--- src/rtl/tx_transmitter_pkg.sv ---
// -----------------------------------------------------------------------------
// tx_transmitter_pkg
// Shared definitions for the serial frame transmitter and its CRC engine:
// field widths, framing constants, per-state bit-count reload values, the FSM
// state encoding and the single-bit CRC-16-CCITT update function.
// -----------------------------------------------------------------------------
package tx_transmitter_pkg;

    localparam int ID_W      = 2;
    localparam int PAYLOAD_W = 128;
    localparam int CRC_W     = 16;
    localparam int SHIFT_W   = 2 * ID_W + PAYLOAD_W;   // header + payload bits
    localparam int CNT_W     = 8;
    localparam int GAP_BITS  = 8;                      // must be >= 1

    localparam logic [7:0]       PREAMBLE   = 8'h7E;
    localparam logic [CRC_W-1:0] CRC_POLY   = 16'h1021;
    localparam logic [CRC_W-1:0] CRC_INIT   = 16'hFFFF;
    localparam logic             IDLE_LEVEL = 1'b1;

    // Down-counter reload values: a state lasting N bits is entered with N-1.
    localparam logic [CNT_W-1:0] PRE_LOAD = 8'd7;
    localparam logic [CNT_W-1:0] HDR_LOAD = 8'd3;
    localparam logic [CNT_W-1:0] PAY_LOAD = 8'd127;
    localparam logic [CNT_W-1:0] CRC_LOAD = 8'd15;
    localparam logic [CNT_W-1:0] GAP_LOAD = CNT_W'(GAP_BITS - 1);

    typedef enum logic [2:0] {
        ST_IDLE = 3'd0,
        ST_PRE  = 3'd1,
        ST_HDR  = 3'd2,
        ST_PAY  = 3'd3,
        ST_CRC  = 3'd4,
        ST_GAP  = 3'd5
    } tx_state_e;

    // One step of the unreflected serial CRC-16 LFSR; feedback = crc[15] ^ bit.
    function automatic logic [CRC_W-1:0] crc16_step(input logic [CRC_W-1:0] crc,
                                                    input logic             bit_in);
        logic fb;
        fb = crc[CRC_W-1] ^ bit_in;
        crc16_step = {crc[CRC_W-2:0], 1'b0} ^ (fb ? CRC_POLY : 16'h0000);
    endfunction

endpackage

--- src/rtl/tx_transmitter_if.sv ---
// -----------------------------------------------------------------------------
// tx_transmitter_if
// Request/field inputs and serial/status outputs of the frame transmitter.
//   master : the requester (drives start/dest_id/src_id/payload)
//   slave  : the transmitter (drives tx_line/tx_oe/busy/done)
// -----------------------------------------------------------------------------
interface tx_transmitter_if;
    import tx_transmitter_pkg::*;

    logic                 start;
    logic [ID_W-1:0]      dest_id;
    logic [ID_W-1:0]      src_id;
    logic [PAYLOAD_W-1:0] payload;
    logic                 tx_line;
    logic                 tx_oe;
    logic                 busy;
    logic                 done;

    modport master (
        output start, dest_id, src_id, payload,
        input  tx_line, tx_oe, busy, done
    );

    modport slave (
        input  start, dest_id, src_id, payload,
        output tx_line, tx_oe, busy, done
    );

endinterface

--- src/rtl/tx_transmitter_crc16_serial.sv ---
// -----------------------------------------------------------------------------
// crc16_serial
// Bit-serial CRC-16-CCITT (poly 0x1021, init 0xFFFF, no final XOR). The same
// engine sits in the receiver so both ends compute the CRC identically.
//   clk    in  bit clock
//   rst_n  in  asynchronous active-low reset (crc -> CRC_INIT)
//   clr    in  synchronous reload of CRC_INIT (priority over en)
//   en     in  fold bit_in into the CRC on this edge
//   bit_in in  serial data bit
//   crc    out current CRC register
// -----------------------------------------------------------------------------
module crc16_serial
    import tx_transmitter_pkg::*;
(
    input  logic             clk,
    input  logic             rst_n,
    input  logic             clr,
    input  logic             en,
    input  logic             bit_in,
    output logic [CRC_W-1:0] crc
);

    logic [CRC_W-1:0] r_crc;

    // CRC register: reset/clear to the seed, advance one bit when enabled.
    always_ff @(posedge clk or negedge rst_n) begin
        if (!rst_n) begin
            r_crc <= CRC_INIT;
        end else if (clr) begin
            r_crc <= CRC_INIT;
        end else if (en) begin
            r_crc <= crc16_step(r_crc, bit_in);
        end else begin
            r_crc <= r_crc;
        end
    end

    assign crc = r_crc;

endmodule

--- src/rtl/tx_transmitter.sv ---
// -----------------------------------------------------------------------------
// tx_transmitter
// Serial frame transmitter, one bit per clk, MSB first:
//   PREAMBLE[7:0] | dest_id[1:0] | src_id[1:0] | payload[127:0] | crc[15:0]
// followed by GAP_BITS idle bit-times. Fields are latched on accept (start=1
// in IDLE); later input changes and further start pulses do not disturb the
// frame in flight.
// Ports:
//   clk            in  bit clock
//   rst_n          in  asynchronous active-low reset; aborts any frame
//   tx_bus.start   in  transmit request, sampled only in IDLE
//   tx_bus.dest_id in  destination ID
//   tx_bus.src_id  in  source ID
//   tx_bus.payload in  payload, bit 127 sent first
//   tx_bus.tx_line out serial data (IDLE_LEVEL when not transmitting)
//   tx_bus.tx_oe   out pad output enable, high in PRE/HDR/PAY/CRC
//   tx_bus.busy    out high from accept until the end of GAP
//   tx_bus.done    out one-cycle pulse on the first GAP cycle
// -----------------------------------------------------------------------------
module tx_transmitter
    import tx_transmitter_pkg::*;
(
    input  logic               clk,
    input  logic               rst_n,
    tx_transmitter_if.slave    tx_bus
);

    tx_state_e          r_state;
    tx_state_e          w_state_nxt;
    logic [CNT_W-1:0]   r_cnt;
    logic [CNT_W-1:0]   w_cnt_nxt;
    logic [SHIFT_W-1:0] r_shift;
    logic [SHIFT_W-1:0] w_shift_nxt;
    logic [CRC_W-1:0]   w_crc;
    logic [CRC_W-1:0]   w_crc_after;
    logic               w_accept;
    logic               w_shifting;
    logic               w_last;
    logic [CNT_W-1:0]   w_cnt_dec;

    logic               r_tx_line;
    logic               r_tx_oe;
    logic               r_busy;
    logic               r_done;
    logic               w_tx_line_nxt;
    logic               w_tx_oe_nxt;
    logic               w_busy_nxt;
    logic               w_done_nxt;

    assign w_accept   = (r_state == ST_IDLE) && tx_bus.start;
    assign w_shifting = (r_state == ST_HDR) || (r_state == ST_PAY);
    assign w_last     = (r_cnt == 8'd0);
    assign w_cnt_dec  = r_cnt - 8'd1;

    // The bit on the line during HDR/PAY is r_shift[MSB]; it feeds the CRC.
    crc16_serial u_crc (
        .clk    (clk),
        .rst_n  (rst_n),
        .clr    (r_state == ST_IDLE),
        .en     (w_shifting),
        .bit_in (r_shift[SHIFT_W-1]),
        .crc    (w_crc)
    );

    // CRC value after this edge; lets the first CRC bit be registered on the
    // same edge that folds in the last payload bit.
    assign w_crc_after = w_shifting ? crc16_step(w_crc, r_shift[SHIFT_W-1]) : w_crc;

    // State register and per-state bit down-counter.
    always_ff @(posedge clk or negedge rst_n) begin
        if (!rst_n) begin
            r_state <= ST_IDLE;
            r_cnt   <= 8'd0;
        end else begin
            r_state <= w_state_nxt;
            r_cnt   <= w_cnt_nxt;
        end
    end

    // Next-state logic: each state lasts until its counter reaches zero.
    always_comb begin
        w_state_nxt = r_state;
        w_cnt_nxt   = w_cnt_dec;
        case (r_state)
            ST_IDLE: begin
                if (tx_bus.start) begin
                    w_state_nxt = ST_PRE;
                    w_cnt_nxt   = PRE_LOAD;
                end else begin
                    w_state_nxt = ST_IDLE;
                    w_cnt_nxt   = 8'd0;
                end
            end
            ST_PRE: begin
                if (w_last) begin
                    w_state_nxt = ST_HDR;
                    w_cnt_nxt   = HDR_LOAD;
                end else begin
                    w_state_nxt = ST_PRE;
                end
            end
            ST_HDR: begin
                if (w_last) begin
                    w_state_nxt = ST_PAY;
                    w_cnt_nxt   = PAY_LOAD;
                end else begin
                    w_state_nxt = ST_HDR;
                end
            end
            ST_PAY: begin
                if (w_last) begin
                    w_state_nxt = ST_CRC;
                    w_cnt_nxt   = CRC_LOAD;
                end else begin
                    w_state_nxt = ST_PAY;
                end
            end
            ST_CRC: begin
                if (w_last) begin
                    w_state_nxt = ST_GAP;
                    w_cnt_nxt   = GAP_LOAD;
                end else begin
                    w_state_nxt = ST_CRC;
                end
            end
            ST_GAP: begin
                if (w_last) begin
                    w_state_nxt = ST_IDLE;
                    w_cnt_nxt   = 8'd0;
                end else begin
                    w_state_nxt = ST_GAP;
                end
            end
            default: begin
                w_state_nxt = ST_IDLE;
                w_cnt_nxt   = 8'd0;
            end
        endcase
    end

    // Shift register next value: load fields on accept, shift left in HDR/PAY.
    always_comb begin
        if (w_accept) begin
            w_shift_nxt = {tx_bus.dest_id, tx_bus.src_id, tx_bus.payload};
        end else if (w_shifting) begin
            w_shift_nxt = {r_shift[SHIFT_W-2:0], 1'b0};
        end else begin
            w_shift_nxt = r_shift;
        end
    end

    // Shift register storage.
    always_ff @(posedge clk or negedge rst_n) begin
        if (!rst_n) begin
            r_shift <= '0;
        end else begin
            r_shift <= w_shift_nxt;
        end
    end

    // Output decode from the state/count being entered, so the registered
    // outputs carry the bit belonging to the next bit-time.
    always_comb begin
        w_tx_line_nxt = IDLE_LEVEL;
        w_tx_oe_nxt   = 1'b0;
        case (w_state_nxt)
            ST_PRE: begin
                w_tx_line_nxt = PREAMBLE[w_cnt_nxt[2:0]];
                w_tx_oe_nxt   = 1'b1;
            end
            ST_HDR, ST_PAY: begin
                w_tx_line_nxt = w_shift_nxt[SHIFT_W-1];
                w_tx_oe_nxt   = 1'b1;
            end
            ST_CRC: begin
                w_tx_line_nxt = w_crc_after[w_cnt_nxt[3:0]];
                w_tx_oe_nxt   = 1'b1;
            end
            ST_GAP: begin
                w_tx_line_nxt = IDLE_LEVEL;
                w_tx_oe_nxt   = 1'b0;
            end
            default: begin
                w_tx_line_nxt = IDLE_LEVEL;
                w_tx_oe_nxt   = 1'b0;
            end
        endcase
        w_busy_nxt = (w_state_nxt != ST_IDLE);
        w_done_nxt = (w_state_nxt == ST_GAP) && (r_state != ST_GAP);
    end

    // Output registers; reset returns the pad to idle immediately.
    always_ff @(posedge clk or negedge rst_n) begin
        if (!rst_n) begin
            r_tx_line <= IDLE_LEVEL;
            r_tx_oe   <= 1'b0;
            r_busy    <= 1'b0;
            r_done    <= 1'b0;
        end else begin
            r_tx_line <= w_tx_line_nxt;
            r_tx_oe   <= w_tx_oe_nxt;
            r_busy    <= w_busy_nxt;
            r_done    <= w_done_nxt;
        end
    end

    assign tx_bus.tx_line = r_tx_line;
    assign tx_bus.tx_oe   = r_tx_oe;
    assign tx_bus.busy    = r_busy;
    assign tx_bus.done    = r_done;

endmodule

--- src/flat_wrapper.sv ---
// flat-port wrapper written by rule: the top's interface ports become plain ports
module tx_transmitter_flat import tx_transmitter_pkg::*;
  (clk, rst_n, tx_bus_start, tx_bus_dest_id, tx_bus_src_id, tx_bus_payload, tx_bus_tx_line, tx_bus_tx_oe, tx_bus_busy, tx_bus_done);
  tx_transmitter_if tx_bus_i ();
  input  logic clk;
  input  logic rst_n;
  input wire logic [$bits(tx_bus_i.start)-1:0] tx_bus_start;
  input wire logic [$bits(tx_bus_i.dest_id)-1:0] tx_bus_dest_id;
  input wire logic [$bits(tx_bus_i.src_id)-1:0] tx_bus_src_id;
  input wire logic [$bits(tx_bus_i.payload)-1:0] tx_bus_payload;
  output wire logic [$bits(tx_bus_i.tx_line)-1:0] tx_bus_tx_line;
  output wire logic [$bits(tx_bus_i.tx_oe)-1:0] tx_bus_tx_oe;
  output wire logic [$bits(tx_bus_i.busy)-1:0] tx_bus_busy;
  output wire logic [$bits(tx_bus_i.done)-1:0] tx_bus_done;
  assign tx_bus_i.start = tx_bus_start;
  assign tx_bus_i.dest_id = tx_bus_dest_id;
  assign tx_bus_i.src_id = tx_bus_src_id;
  assign tx_bus_i.payload = tx_bus_payload;
  assign tx_bus_tx_line = tx_bus_i.tx_line;
  assign tx_bus_tx_oe = tx_bus_i.tx_oe;
  assign tx_bus_busy = tx_bus_i.busy;
  assign tx_bus_done = tx_bus_i.done;
  tx_transmitter u_core (.clk(clk), .rst_n(rst_n), .tx_bus(tx_bus_i));
endmodule
--- config.mk ---
export PLATFORM = ihp-sg13g2
export DESIGN_NAME = tx_transmitter_flat
export DESIGN_NICKNAME = d
export VERILOG_FILES = /design/src/rtl/tx_transmitter_pkg.sv /design/src/rtl/tx_transmitter_if.sv /design/src/rtl/tx_transmitter_crc16_serial.sv /design/src/rtl/tx_transmitter.sv /design/src/flat_wrapper.sv
export SDC_FILE = /design/constraint.sdc
export NUM_CORES = 1
export LEC_CHECK = 0
export BUFFER_PORTS_ARGS = -buffer_cell sg13g2_buf_2
export CELL_PAD_IN_SITES_DETAIL_PLACEMENT = 1
export CELL_PAD_IN_SITES_GLOBAL_PLACEMENT = 1
export CORE_MARGIN = 20
export CORE_UTILIZATION = 45
export CTS_BUF_LIST = sg13g2_buf_4
export DETAILED_ROUTE_END_ITERATION = 16
export PLACE_DENSITY_LB_ADDON = 0.2
export SYNTH_ARGS = -nofsm -noshare
export SYNTH_HDL_FRONTEND = slang
export SYNTH_HIERARCHICAL = 1
export SYNTH_SLANG_ARGS = --single-unit
--- constraint.sdc ---
create_clock -name clk -period 2.7 [get_ports clk]
set_input_delay 0.135 -clock clk [delete_from_list [all_inputs] [get_ports clk]]
set_output_delay 0.135 -clock clk [all_outputs]
set_load 0.01 [all_outputs]
==> results by group, run 1 <==
Route
  • Iteration-0 DRC count of the detailed router: 550
  • Detailed Routing Iterations Pass 1: 5
  • Antenna-violating nets left: 0
  • DRC viols: 0
  • WL final: roughly 37 mm
  • DR WL/cell: roughly 31 um
  • Routed vias/inst: 6.30
  • Routed vias: 7,425

Worst setup path
  • Worst EP arrival: roughly 2.4 ns
  • Crit path kind: flip-flop to flip-flop
  • Largest fanout on the critical path: 8
  • Critical path required time: 2.97 ns
  • Critical Path Source Type: flip-flop
  • Critical Path End Type: flip-flop

Floorplanning
  • Total die area: roughly 46,000 sq um
  • Total core area: 29,700 sq um
  • # Taps: 0
  • # rows: 45
  • Die W: 215 um
  • Initial Utilization: 0.465
  • I/O pins: between 100 and 150
  • Vert. Die Dim: between 200 and 250 um

Pwr
  • Leakage power: about 730 nW
  • Overall Power: ~4.7 mW
  • PwrDens: roughly 260 nW/um^2
  • Maximum vdd drop: just over 5 mV

GRT
  • First-pass GRT wire length: 57.1 mm
  • Initial antenna violation count: 0
  • Grt Metal2 use: 0.286
  • Global-route track usage on Metal3: 0.153
  • Top Usage Layer GRT: Metal2
  • Overall fraction of global-route tracks in use: 0.107
  • Vias in the first global route: 7,983
  • Largest net degree at the start of global routing: 17
  • Total gr overflow: 0
  • Metal4 Track Usage GR: 0.00606

STA
  • Maximum clock frequency: between 400 and 500 MHz
  • Final setup viols: 0
  • Pins over their fanout limit: 1
  • Fin Setup TNS: 0 ns
  • Fin worst setup slack: ~0.56 ns
  • Pin slew with the least headroom to its limit: ~0.44 ns
  • Max-slew violations: 0
  • RSZ-0062 raised after global routing: no
  • Clock Skew: ~0.015 ns
  • Fin. Hold Viols: 0
  • Min cycle time layout: 2.14 ns
  • Final period util: 0.793
  • Max-slew headroom: 0.826

Finish
  • Nets: ~1,300
  • P&R area growth vs syn: 31.5%
  • Post-layout util: 0.611
  • Fraction of layout cells with a size suffix above 1: 0.171
  • Fin cells: roughly 1,200
  • Diode count: 0

Logic synthesis
  • Syn avg cell area: 17.1 sq um
  • Syn. warnings: 5
  • Largest family of logic cells by synthesized area: simple AND/OR/NAND/NOR gates
  • Yosys top cell by area: dfrbpq_1
  • Syn_nets: 944
  • Mux share of post-synthesis cell area: 0.0152
  • Simple-gate share of the synthesized area: 0.208
  • Synth Register Bits: between 150 and 200
  • Top cells by count, synth: nand2_1 (283), dfrbpq_1 (163), a22oi_1 (130)
  • Synthesized area: roughly 14,000 sq um
  • Complex-gate fraction of the synthesized area: 0.134
  • Prevailing post-synth register cell: dfrbpq_1
  • Synth top area share: 0.578
  • Gate Count Post-Synth: ~810
  • XOR/XNOR Fraction of Synth Area: 0.0116
  • Count leader, synth: nand2_1
  • Synth area leaders: dfrbpq_1 (58%), nand2_1 (15%), a22oi_1 (10%)
  • Seq/Total Area, Yosys: 0.578
  • Netlist cell types: 37

Clock network
  • CTS max path bufs: 3
  • Clock transition at the registers of the reported paths: about 0.050 ns
  • CTS tree: built
  • Post_cts resized: 0
  • Clock latency on the worst-skew pair: approximately 0.4 ns
  • Htree depth: 5
  • Clk sinks: 163
  • Number of buffers created by CTS: between 40 and 50
  • CTS root buffer: buf_4

Status
  • Failing checks: max-fanout violations
  • Status: complete, but fails checks

Run
  • Max-Cap Viols: 0

Placed design
  • GP Congestion: roughly 0.56
  • Placed Cells: between 900 and 1,000
  • Detail Placement HPWL: approximately 24 mm
  • Pre-CTS WS: approximately 0.73 ns
  • Buffers on Ports: about 140

Hold path
  • Hold WC Path Type: flip-flop to flip-flop
cells by family after synthesis:
group,after synthesis
and+or+nand+nor,366
AOI/OAI and AO/OA,172
DFF,163
buffers and inverters,88
xor gates and xnor gates,11
muxes,9
critical path, stage by stage (launching register included):
cell and delay (ns):
dfrbpq_1 0.27, nand2b_1 0.15, inv_1 0.18, buf_1 0.19
buf_1 0.19, buf_1 0.19, buf_1 0.19, buf_1 0.22
buf_1 0.22, a22oi_1 0.16, nand2_1 0.06
path summary, 6_finish.rpt:
kind | start | cells after the start | to | slack [ns]
max | u_core/r_state[1] | 10 | u_core/r_shift[44] | 0.56
min | u_core/r_shift[130] | 2 | u_core/r_shift[130] | 0.29
max reg2reg | u_core/r_state[1] | 10 | u_core/r_shift[44] | 0.56
min reg2reg | u_core/r_shift[130] | 2 | u_core/r_shift[130] | 0.29
max in group asynchronous | rst_n | 6 | u_core/r_shift[14] | 1.39
min in group asynchronous | rst_n | 2 | u_core/r_shift[62] | 0.38
flip-flops by register name (all words and copies together) (netlist names):
| name | count |
|---|---|
| u_core/tx_bus.busy | 1 |
| u_core/tx_bus.done | 1 |
| u_core/r_cnt | 8 |
| u_core/r_shift | 132 |
| u_core/tx_bus.tx_oe | 1 |
| u_core/r_state | 3 |
| u_core/u_crc/crc | 16 |
| u_core/tx_bus.tx_line | 1 |
layout by cell type (no fill, tap or decap):
master,instances
nand2_1,283
dfrbpq_1,163
buf_2,140
dlygate4sd3_1,134
a22oi_1,130
buf_1,103
buf_4,49
inv_1,30
a21oi_1,22
nand2b_1,20
nor2_1,14
and2_1,11
o21ai_1,9
nor3_1,9
xnor2_1,8
a221oi_1,6
nand3_1,5
mux2_2,4
nor4_2,3
and3_1,3
nor2b_1,3
nand3b_1,3
a21o_1,3
nand4_1,3
mux2_1,3
xor2_1,3
or3_1,2
a21oi_2,2
mux4_1,2
or2_1,2
inv_4,1
or2_2,1
nor3_2,1
nand2_2,1
and4_1,1
nor4_1,1
per-stage QoR:
stage / area (sq um) / hold WS, ns
2_1_floorplan: 13800 / 0.232
3_3_place_gp: 15300 / 0.275
3_5_place_dp: 15300 / 0.281
4_1_cts: 18200 / 0.287
5_1_grt: 18200 / 0.272
6_report: 18200 / 0.287
layout make-up:
class / count / area, sq um
fillers: 1896 / 11600
clock inverters: 3 / 16.3
repair buffers: 377 / 4210
clock buffers: 49 / 711
flip-flops and latches: 163 / 7990
multi-input cells: 558 / 5090
inverters: 28 / 158
where the power goes:
group,total (mW),internal (mW),switching (mW)
clock network,1.28,0.667,0.614
registers,3.22,3.22,0
logic,0.241,0.158,0.0824
per-layer routing:
layer / part of all wire / wire length [um] / vias to the layer above
Metal2: 0.54 / 20000 / 3574
Metal5: 0 / 0 / -
Metal3: 0.41 / 15200 / 221
Metal4: 0.045 / 1660 / 0
Metal1: - / - / 3630
repair_timing:
action / 4_1_cts / 5_1_grt
setup endpoints to repair: 0 / 0
hold endpoints to repair: 135 / 0
hold buffers: 134 / 0
setup buffers: 0 / 0
(Power assumes the default switching activity.)
==> inputs of run 2 (changes only) <==
--- a/config.mk
+++ b/config.mk
@@ -9,7 +9,7 @@
 export CELL_PAD_IN_SITES_DETAIL_PLACEMENT = 1
 export CELL_PAD_IN_SITES_GLOBAL_PLACEMENT = 1
 export CORE_MARGIN = 20
-export CORE_UTILIZATION = 45
+export CORE_UTILIZATION = 41
 export CTS_BUF_LIST = sg13g2_buf_4
 export DETAILED_ROUTE_END_ITERATION = 16
 export PLACE_DENSITY_LB_ADDON = 0.2
==> constraint.sdc (replaced) <==
create_clock -name clk -period 1.8 [get_ports clk]
set_input_delay 0.09 -clock clk [delete_from_list [all_inputs] [get_ports clk]]
set_output_delay 0.09 -clock clk [all_outputs]
set_load 0.01 [all_outputs]
==> run 2 against run 1 <==
The run still ends with max-fanout violations unresolved. Core utilization decreased by 4.6 points. Die area grew 7.9%. Critical path depth fell by 1. Setup slack got worse by 0.44 ns.
==> results by group, run 2 (synthesized netlist as in run 1, its figures left out) <==
Status
  • Status: complete, but fails checks
  • Failing checks: max-fanout violations

Finish
  • Highest-count cells in the layout ignoring fill and taps: nand2_1 (283), dfrbpq_1 (163), buf_2 (151)
  • Commonest non-fill, non-tap cell in the layout: nand2_1
  • P&R area growth vs syn: 33.3%
  • Largest reg by FF count: u_core/r_shift
  • Fin area: 18,400 sq um (+1.4%)
  • Diode count: 0 (unchanged)
  • Reg area: 7990 sq um (unchanged)
  • Max reg flops: 132 (unchanged)
  • Fill cells: 2,101 (+11%)
  • Multi-input logic area: 5100 sq um (about the same)
  • Nets: 1,329 (+1.3%)
  • Fraction of layout cells with a size suffix above 1: 0.186 (+0.0143)

Clock network
  • CTS max path bufs: 3 (unchanged)
  • Setup bufs post-CTS: 0 (unchanged)
  • CTS tree: built
  • Htree depth: 5 (unchanged)
  • Clock latency on the worst-skew pair: 0.41 ns (+0.02 ns)
  • Number of buffers created by CTS: 49 (unchanged)
  • CTS root buffer: buf_4
  • Clock transition at the registers of the reported paths: 0.05 ns (about the same)
  • Clk sinks: 163 (unchanged)

Worst setup path
  • Critical path required time: 2.05 ns (-0.92 ns)
  • Max incr delay on CP: 0.21 ns (-0.06 ns)
  • CP max-delay cell: a21oi_2
  • Reg2Reg Setup Slack: 0.12 ns (-0.44 ns)
  • Crit path max-delay family: simple AND/OR/NAND/NOR gates
  • Worst path cell trace: buf_1, nor2b_1, nand3_1, a21oi_2, buf_4, mux2_1, nor4_2, nor3_1, a221oi_1
  • Critical Path End Type: flip-flop
  • Critical path buffer and inverter count: 2 (-5)
  • Worst EP arrival: 1.93 ns (-0.48 ns)
  • Largest fanout on the critical path: 8 (unchanged)
  • Critical Path Source Type: flip-flop
  • Crit path kind: flip-flop to flip-flop

Pwr
  • Maximum vdd drop: 8.29 mV (+62%)
  • Overall Power: 7.14 mW (+50%)
  • PwrDens: 387 nW/um^2 (+48%)
  • Leakage power: 905 nW (+24%)

Floorplanning
  • I/O pins: 139 (unchanged)
  • Total die area: 50,000 sq um (+7.9%)
  • # Taps: 0 (unchanged)
  • Vert. Die Dim: 224 um (+3.9%)
  • Total core area: 32,600 sq um (+9.6%)
  • Die W: 224 um (+3.9%)
  • # rows: 47 (+4.4%)
  • Initial Utilization: 0.424 (-0.0408)

Route
  • Detailed Routing Iterations Pass 1: 4 (-1)
  • DR WL/cell: 31.0 um (-0.76%)
  • Antenna-violating nets left: 0 (unchanged)
  • Iteration-0 DRC count of the detailed router: 465 (-15%)
  • DRC viols: 0 (unchanged)
  • WL final: 37.1 mm (+0.67%)
  • Routed vias: 7,391 (-0.46%)
  • Routed vias/inst: 6.18 (-1.9%)

Run
  • Max-Cap Viols: 0 (unchanged)

STA
  • Fin Setup TNS: 0 ns (unchanged)
  • Pin slew with the least headroom to its limit: 0.238 ns (-0.199 ns)
  • Final period util: 0.934 (+0.141)
  • Fin. Hold Viols: 0 (unchanged)
  • Pins over their fanout limit: 1 (unchanged)
  • Final setup viols: 0 (unchanged)
  • Min cycle time layout: 1.68 ns (-0.460 ns)
  • RSZ-0062 raised after global routing: yes
  • Clock Skew: 0.0170 ns (+0.00199 ns)
  • Fin worst setup slack: 0.119 ns (-0.440 ns)
  • Maximum clock frequency: 595 MHz (+27%)
  • Max-slew headroom: 0.905 (+0.0794)
  • Max-slew violations: 0 (unchanged)

Placed design
  • Placed instance area: 15,500 sq um (+1.4%)
  • Detail Placement HPWL: 24.9 mm (+3.0%)
  • Buffers on Ports: 138 (unchanged)
  • Pre-CTS WS: 0.0893 ns (-0.638 ns)
  • GP Congestion: 0.568 (+1.6%)

GRT
  • Total gr overflow: 0 (unchanged)
  • Largest net degree at the start of global routing: 17 (unchanged)
  • Initial antenna violation count: 0 (unchanged)
  • Overall fraction of global-route tracks in use: 0.0978 (-0.00964)
  • Vias in the first global route: 7,796 (-2.3%)
  • First-pass GRT wire length: 57.2 mm (+0.11%)

Hold path
  • Hold WC Path Type: primary input to flip-flop
run 2: cell types whose count changed in the layout (fill, tap and decap cells not counted):
cell and delta:
inv_2 +1, buf_1 -2, buf_8 +5, dlygate4sd3_1 +1
inv_1 -1, nor2_2 +1, buf_2 +11, buf_4 +2
nor2_1 -1
run 2: per-layer routing:
layer   global-route usage  up-vias  wire length (um)
Metal5                   0        -                 3
Metal4            0.000697        2               911
Metal3               0.143      146             15500
Metal2               0.261     3573             20700
Metal1                   -     3670                 -
run 2: tightest hold or removal path, cell delays in order:
cell and delay (ns):
dlygate4sd3_1 0.35, buf_2 0.07, a22oi_1 0.06, nand2_1 0.03
run 2: path summary, 6_finish.rpt:
path	from	endpoint	cells past startpoint
max in group asynchronous	rst_n	u_core/r_shift[109]	5
worst max register to register	u_core/r_state[1]	u_core/tx_bus.tx_line	9
worst min-delay path	tx_bus_payload[68]	u_core/r_shift[68]	4
worst min register to register	u_core/r_shift[91]	u_core/r_shift[91]	2
min in group asynchronous	rst_n	u_core/u_crc/crc[3]	2
worst max-delay path	u_core/r_state[1]	u_core/tx_bus.tx_line	9
run 2: repair_timing:
item,CTS,global route
hold buffers,135,0
hold endpoints to repair,135,0
endpoints found under the setup margin,0,35
resized for setup,0,9
run 2: through the flow:
| step | utilization | hold slack (ns) | instances |
|---|---|---|---|
| 2_1_floorplan | - | 0.187 | 809 |
| 3_3_place_gp | 0.475 | 0.275 | 1008 |
| 3_5_place_dp | 0.475 | 0.279 | 1008 |
| 4_1_cts | 0.565 | 0.236 | 1195 |
| 5_1_grt | 0.566 | 0.210 | 1195 |
| 6_report | 0.566 | 0.255 | 1195 |
run 2: layout make-up:
cell class | instances | share of cell area
Sequential cell | 163 | 0.433
Inverter | 28 | 0.00867
Clock inverter | 3 | 0.000886
Timing Repair Buffer | 394 | 0.242
Clock buffer | 49 | 0.0386
Multi-Input combinational cell | 558 | 0.277
run 2: power breakdown:
group	switching, mW	total [mW]	internal, mW
Sequential	0	4.83	4.83
Combinational	0.131	0.370	0.240
Clock	0.933	1.93	1.00
Total	1.06	7.14	6.07
==> inputs of run 3 (changes only) <==
==> constraint.sdc (replaced) <==
create_clock -name clk -period 1.8 [get_ports clk]
set_input_delay 0 -clock clk [delete_from_list [all_inputs] [get_ports clk]]
set_output_delay 0 -clock clk [all_outputs]
set_load 0.01 [all_outputs]
==> run 3 against run 2 <==
The flow still finishes with violations (max-fanout violations). Via count down 0.12%. Critical path depth unchanged. Design area down 0.14%. Sequential power about the same. Hold slack worse by 0.22 ns. Setup slack better by 0.023 ns. Register-to-register slack better by 0.02 ns. Routed wire length down 2.6%. First-iteration DRC count down 1.9%. Critical endpoint is now u_core/r_shift[51]. Largest power group unchanged.
==> results by group, run 3 (synthesized netlist as in run 1, its figures left out) <==
Status
  • Status: complete, but fails checks
  • Failing checks: max-fanout violations

GRT
  • Total gr overflow: 0 (unchanged)
  • Initial antenna violation count: 0 (unchanged)
  • First-pass GRT wire length: 56.6 mm (-1.1%)
  • Overall fraction of global-route tracks in use: 0.0960 (-0.00178)
  • Largest net degree at the start of global routing: 17 (unchanged)
  • Vias in the first global route: 7,909 (+1.4%)

STA
  • Pins over their fanout limit: 1 (unchanged)
  • Min cycle time layout: 1.66 ns (-0.0234 ns)
  • Max-slew headroom: 0.857 (-0.0483)
  • Clock Skew: 0.0175 ns (+0.000562 ns)
  • Pin slew with the least headroom to its limit: 0.359 ns (+0.121 ns)
  • RSZ-0062 raised after global routing: no
  • Fin. Hold Viols: 0 (unchanged)
  • Min Hold Slack: 0.0389 ns (-0.216 ns)
  • Fin Setup TNS: 0 ns (unchanged)
  • Maximum clock frequency: 603 MHz (+1.4%)
  • Final period util: 0.921 (-0.0130)
  • Final setup viols: 0 (unchanged)
  • Max-slew violations: 0 (unchanged)

Clock network
  • CTS root buffer: buf_4
  • CTS max path bufs: 3 (unchanged)
  • Setup bufs post-CTS: 0 (unchanged)
  • Clock transition at the registers of the reported paths: 0.05 ns (about the same)
  • Htree depth: 5 (unchanged)
  • Clk sinks: 163 (unchanged)
  • Number of buffers created by CTS: 49 (unchanged)
  • Clock latency on the worst-skew pair: 0.40 ns (about the same)
  • CTS tree: built

Route
  • Antenna-violating nets left: 0 (unchanged)
  • DR WL/cell: 30.0 um (-3.3%)
  • DRC viols: 0 (unchanged)
  • Iteration-0 DRC count of the detailed router: 456 (-1.9%)
  • Routed vias: 7,382 (-0.12%)
  • WL final: 36.1 mm (-2.6%)
  • Detailed Routing Iterations Pass 1: 6 (+2)
  • Routed vias/inst: 6.14 (-0.79%)

Worst setup path
  • Crit path kind: flip-flop to flip-flop
  • CP max-delay cell: dfrbpq_1
  • Max incr delay on CP: 0.24 ns (+0.03 ns)
  • Worst EP arrival: 1.93 ns (about the same)
  • Reg2Reg Setup Slack: 0.14 ns (+0.02 ns)
  • Cell mode on critical path: buf_1
  • Critical path buffer and inverter count: 5 (+3)
  • Critical path required time: 2.07 ns (+0.02 ns)
  • Critical Path Source Type: flip-flop
  • Critical Path End Type: flip-flop
  • Crit path max-delay family: buffers and inverters
  • Worst path cell trace: or3_1, inv_4, and2_1, buf_1, buf_2, buf_1, buf_1, a22oi_1, nand2_1
  • Largest fanout on the critical path: 8 (unchanged)

Floorplanning
  • Die W: 224 um (unchanged)
  • Total core area: 32,600 sq um (unchanged)
  • Initial Utilization: 0.424 (unchanged)
  • Total die area: 50,000 sq um (unchanged)
  • Vert. Die Dim: 224 um (unchanged)
  • I/O pins: 139 (unchanged)
  • # rows: 47 (unchanged)
  • # Taps: 0 (unchanged)

Finish
  • Fraction of layout cells with a size suffix above 1: 0.183 (-0.00290)
  • Max reg flops: 132 (unchanged)
  • Commonest non-fill, non-tap cell in the layout: nand2_1
  • Post-layout util: 0.565 (-0.000779)
  • Largest reg by FF count: u_core/r_shift
  • Nets: 1,337 (+0.60%)
  • Diode count: 0 (unchanged)
  • Multi-input logic area: 5090 sq um (about the same)
  • Reg area: 7990 sq um (unchanged)
  • Fill cells: 2,095 (-0.29%)
  • Fin area: 18,400 sq um (-0.14%)
  • Highest-count cells in the layout ignoring fill and taps: nand2_1 (283), dfrbpq_1 (163), buf_2 (157)
  • P&R area growth vs syn: 33.1%

Placed design
  • Buffers on Ports: 138 (unchanged)
  • Placed instance area: 15,500 sq um (about the same)
  • Detail Placement HPWL: 25.3 mm (+1.4%)
  • GP Congestion: 0.567 (-0.28%)

Pwr
  • Leakage power: 906 nW (about the same)
  • PwrDens: 386 nW/um^2 (-0.42%)
  • Maximum vdd drop: 5.58 mV (-33%)

Run
  • Max-Cap Viols: 0 (unchanged)

Hold path
  • Hold WC Path Type: primary input to asynchronous set/reset pin
-- run 3: where the power goes --
part | switching (mW) | internal [mW]
clock network | 0.899 | 0.999
logic | 0.126 | 0.237
registers | 0 | 4.83
-- run 3: area by class of cell --
cell class                 count  area share
timing repair buffer         402       0.241
clock inverter                 3    0.000888
inverter                      28     0.00858
clock buffer                  49      0.0387
multi-input combinational    558       0.277
sequential                   163       0.434
-- run 3: worst register-to-register path, stage by stage (launching register included) --
cell and delay [ns]:
dfrbpq_1 0.24, or3_1 0.22, inv_4 0.06, and2_1 0.11, buf_1 0.16, buf_2 0.17, buf_1 0.19, buf_1 0.20
a22oi_1 0.12, nand2_1 0.05
-- run 3: metrics by stage --
stage          worst slack, ns  power (mW)  std cells
2_1_floorplan            0.309        4.89        809
3_3_place_gp             0.197        5.06       1017
3_5_place_dp             0.110        5.07       1017
4_1_cts                 0.0628        7.10       1203
5_1_grt                0.00589        7.31       1203
6_report                 0.143        7.10       1203
-- run 3: final timing paths --
path                                     from            endpoint  cells after the start
min                                     rst_n  u_core/r_shift[75]                      2
max                         u_core/r_state[0]  u_core/r_shift[51]                      9
min in group clk           tx_bus_payload[57]  u_core/r_shift[57]                      4
min reg2reg                u_core/r_shift[77]  u_core/r_shift[77]                      2
max in group asynchronous               rst_n  u_core/r_shift[91]                      4
max reg2reg                 u_core/r_state[0]  u_core/r_shift[51]                      9
-- run 3: routing by layer --
| metal | share of wire | wire length (um) | vias to the layer above | GRT usage |
|---|---|---|---|---|
| Metal3 | 0.41 | 14900 | 170 | 0.138 |
| Metal4 | 0.028 | 1020 | 0 | 0.000522 |
| Metal1 | - | - | 3682 | - |
| Metal5 | 0 | 0 | - | 0 |
| Metal2 | 0.56 | 20100 | 3530 | 0.260 |
-- run 3: repair_timing --
action / in CTS / in global routing
hold endpoints to repair: 136 / 0
setup endpoints to repair: 0 / 52
hold buffers: 134 / 0
gates resized for setup: 0 / 12
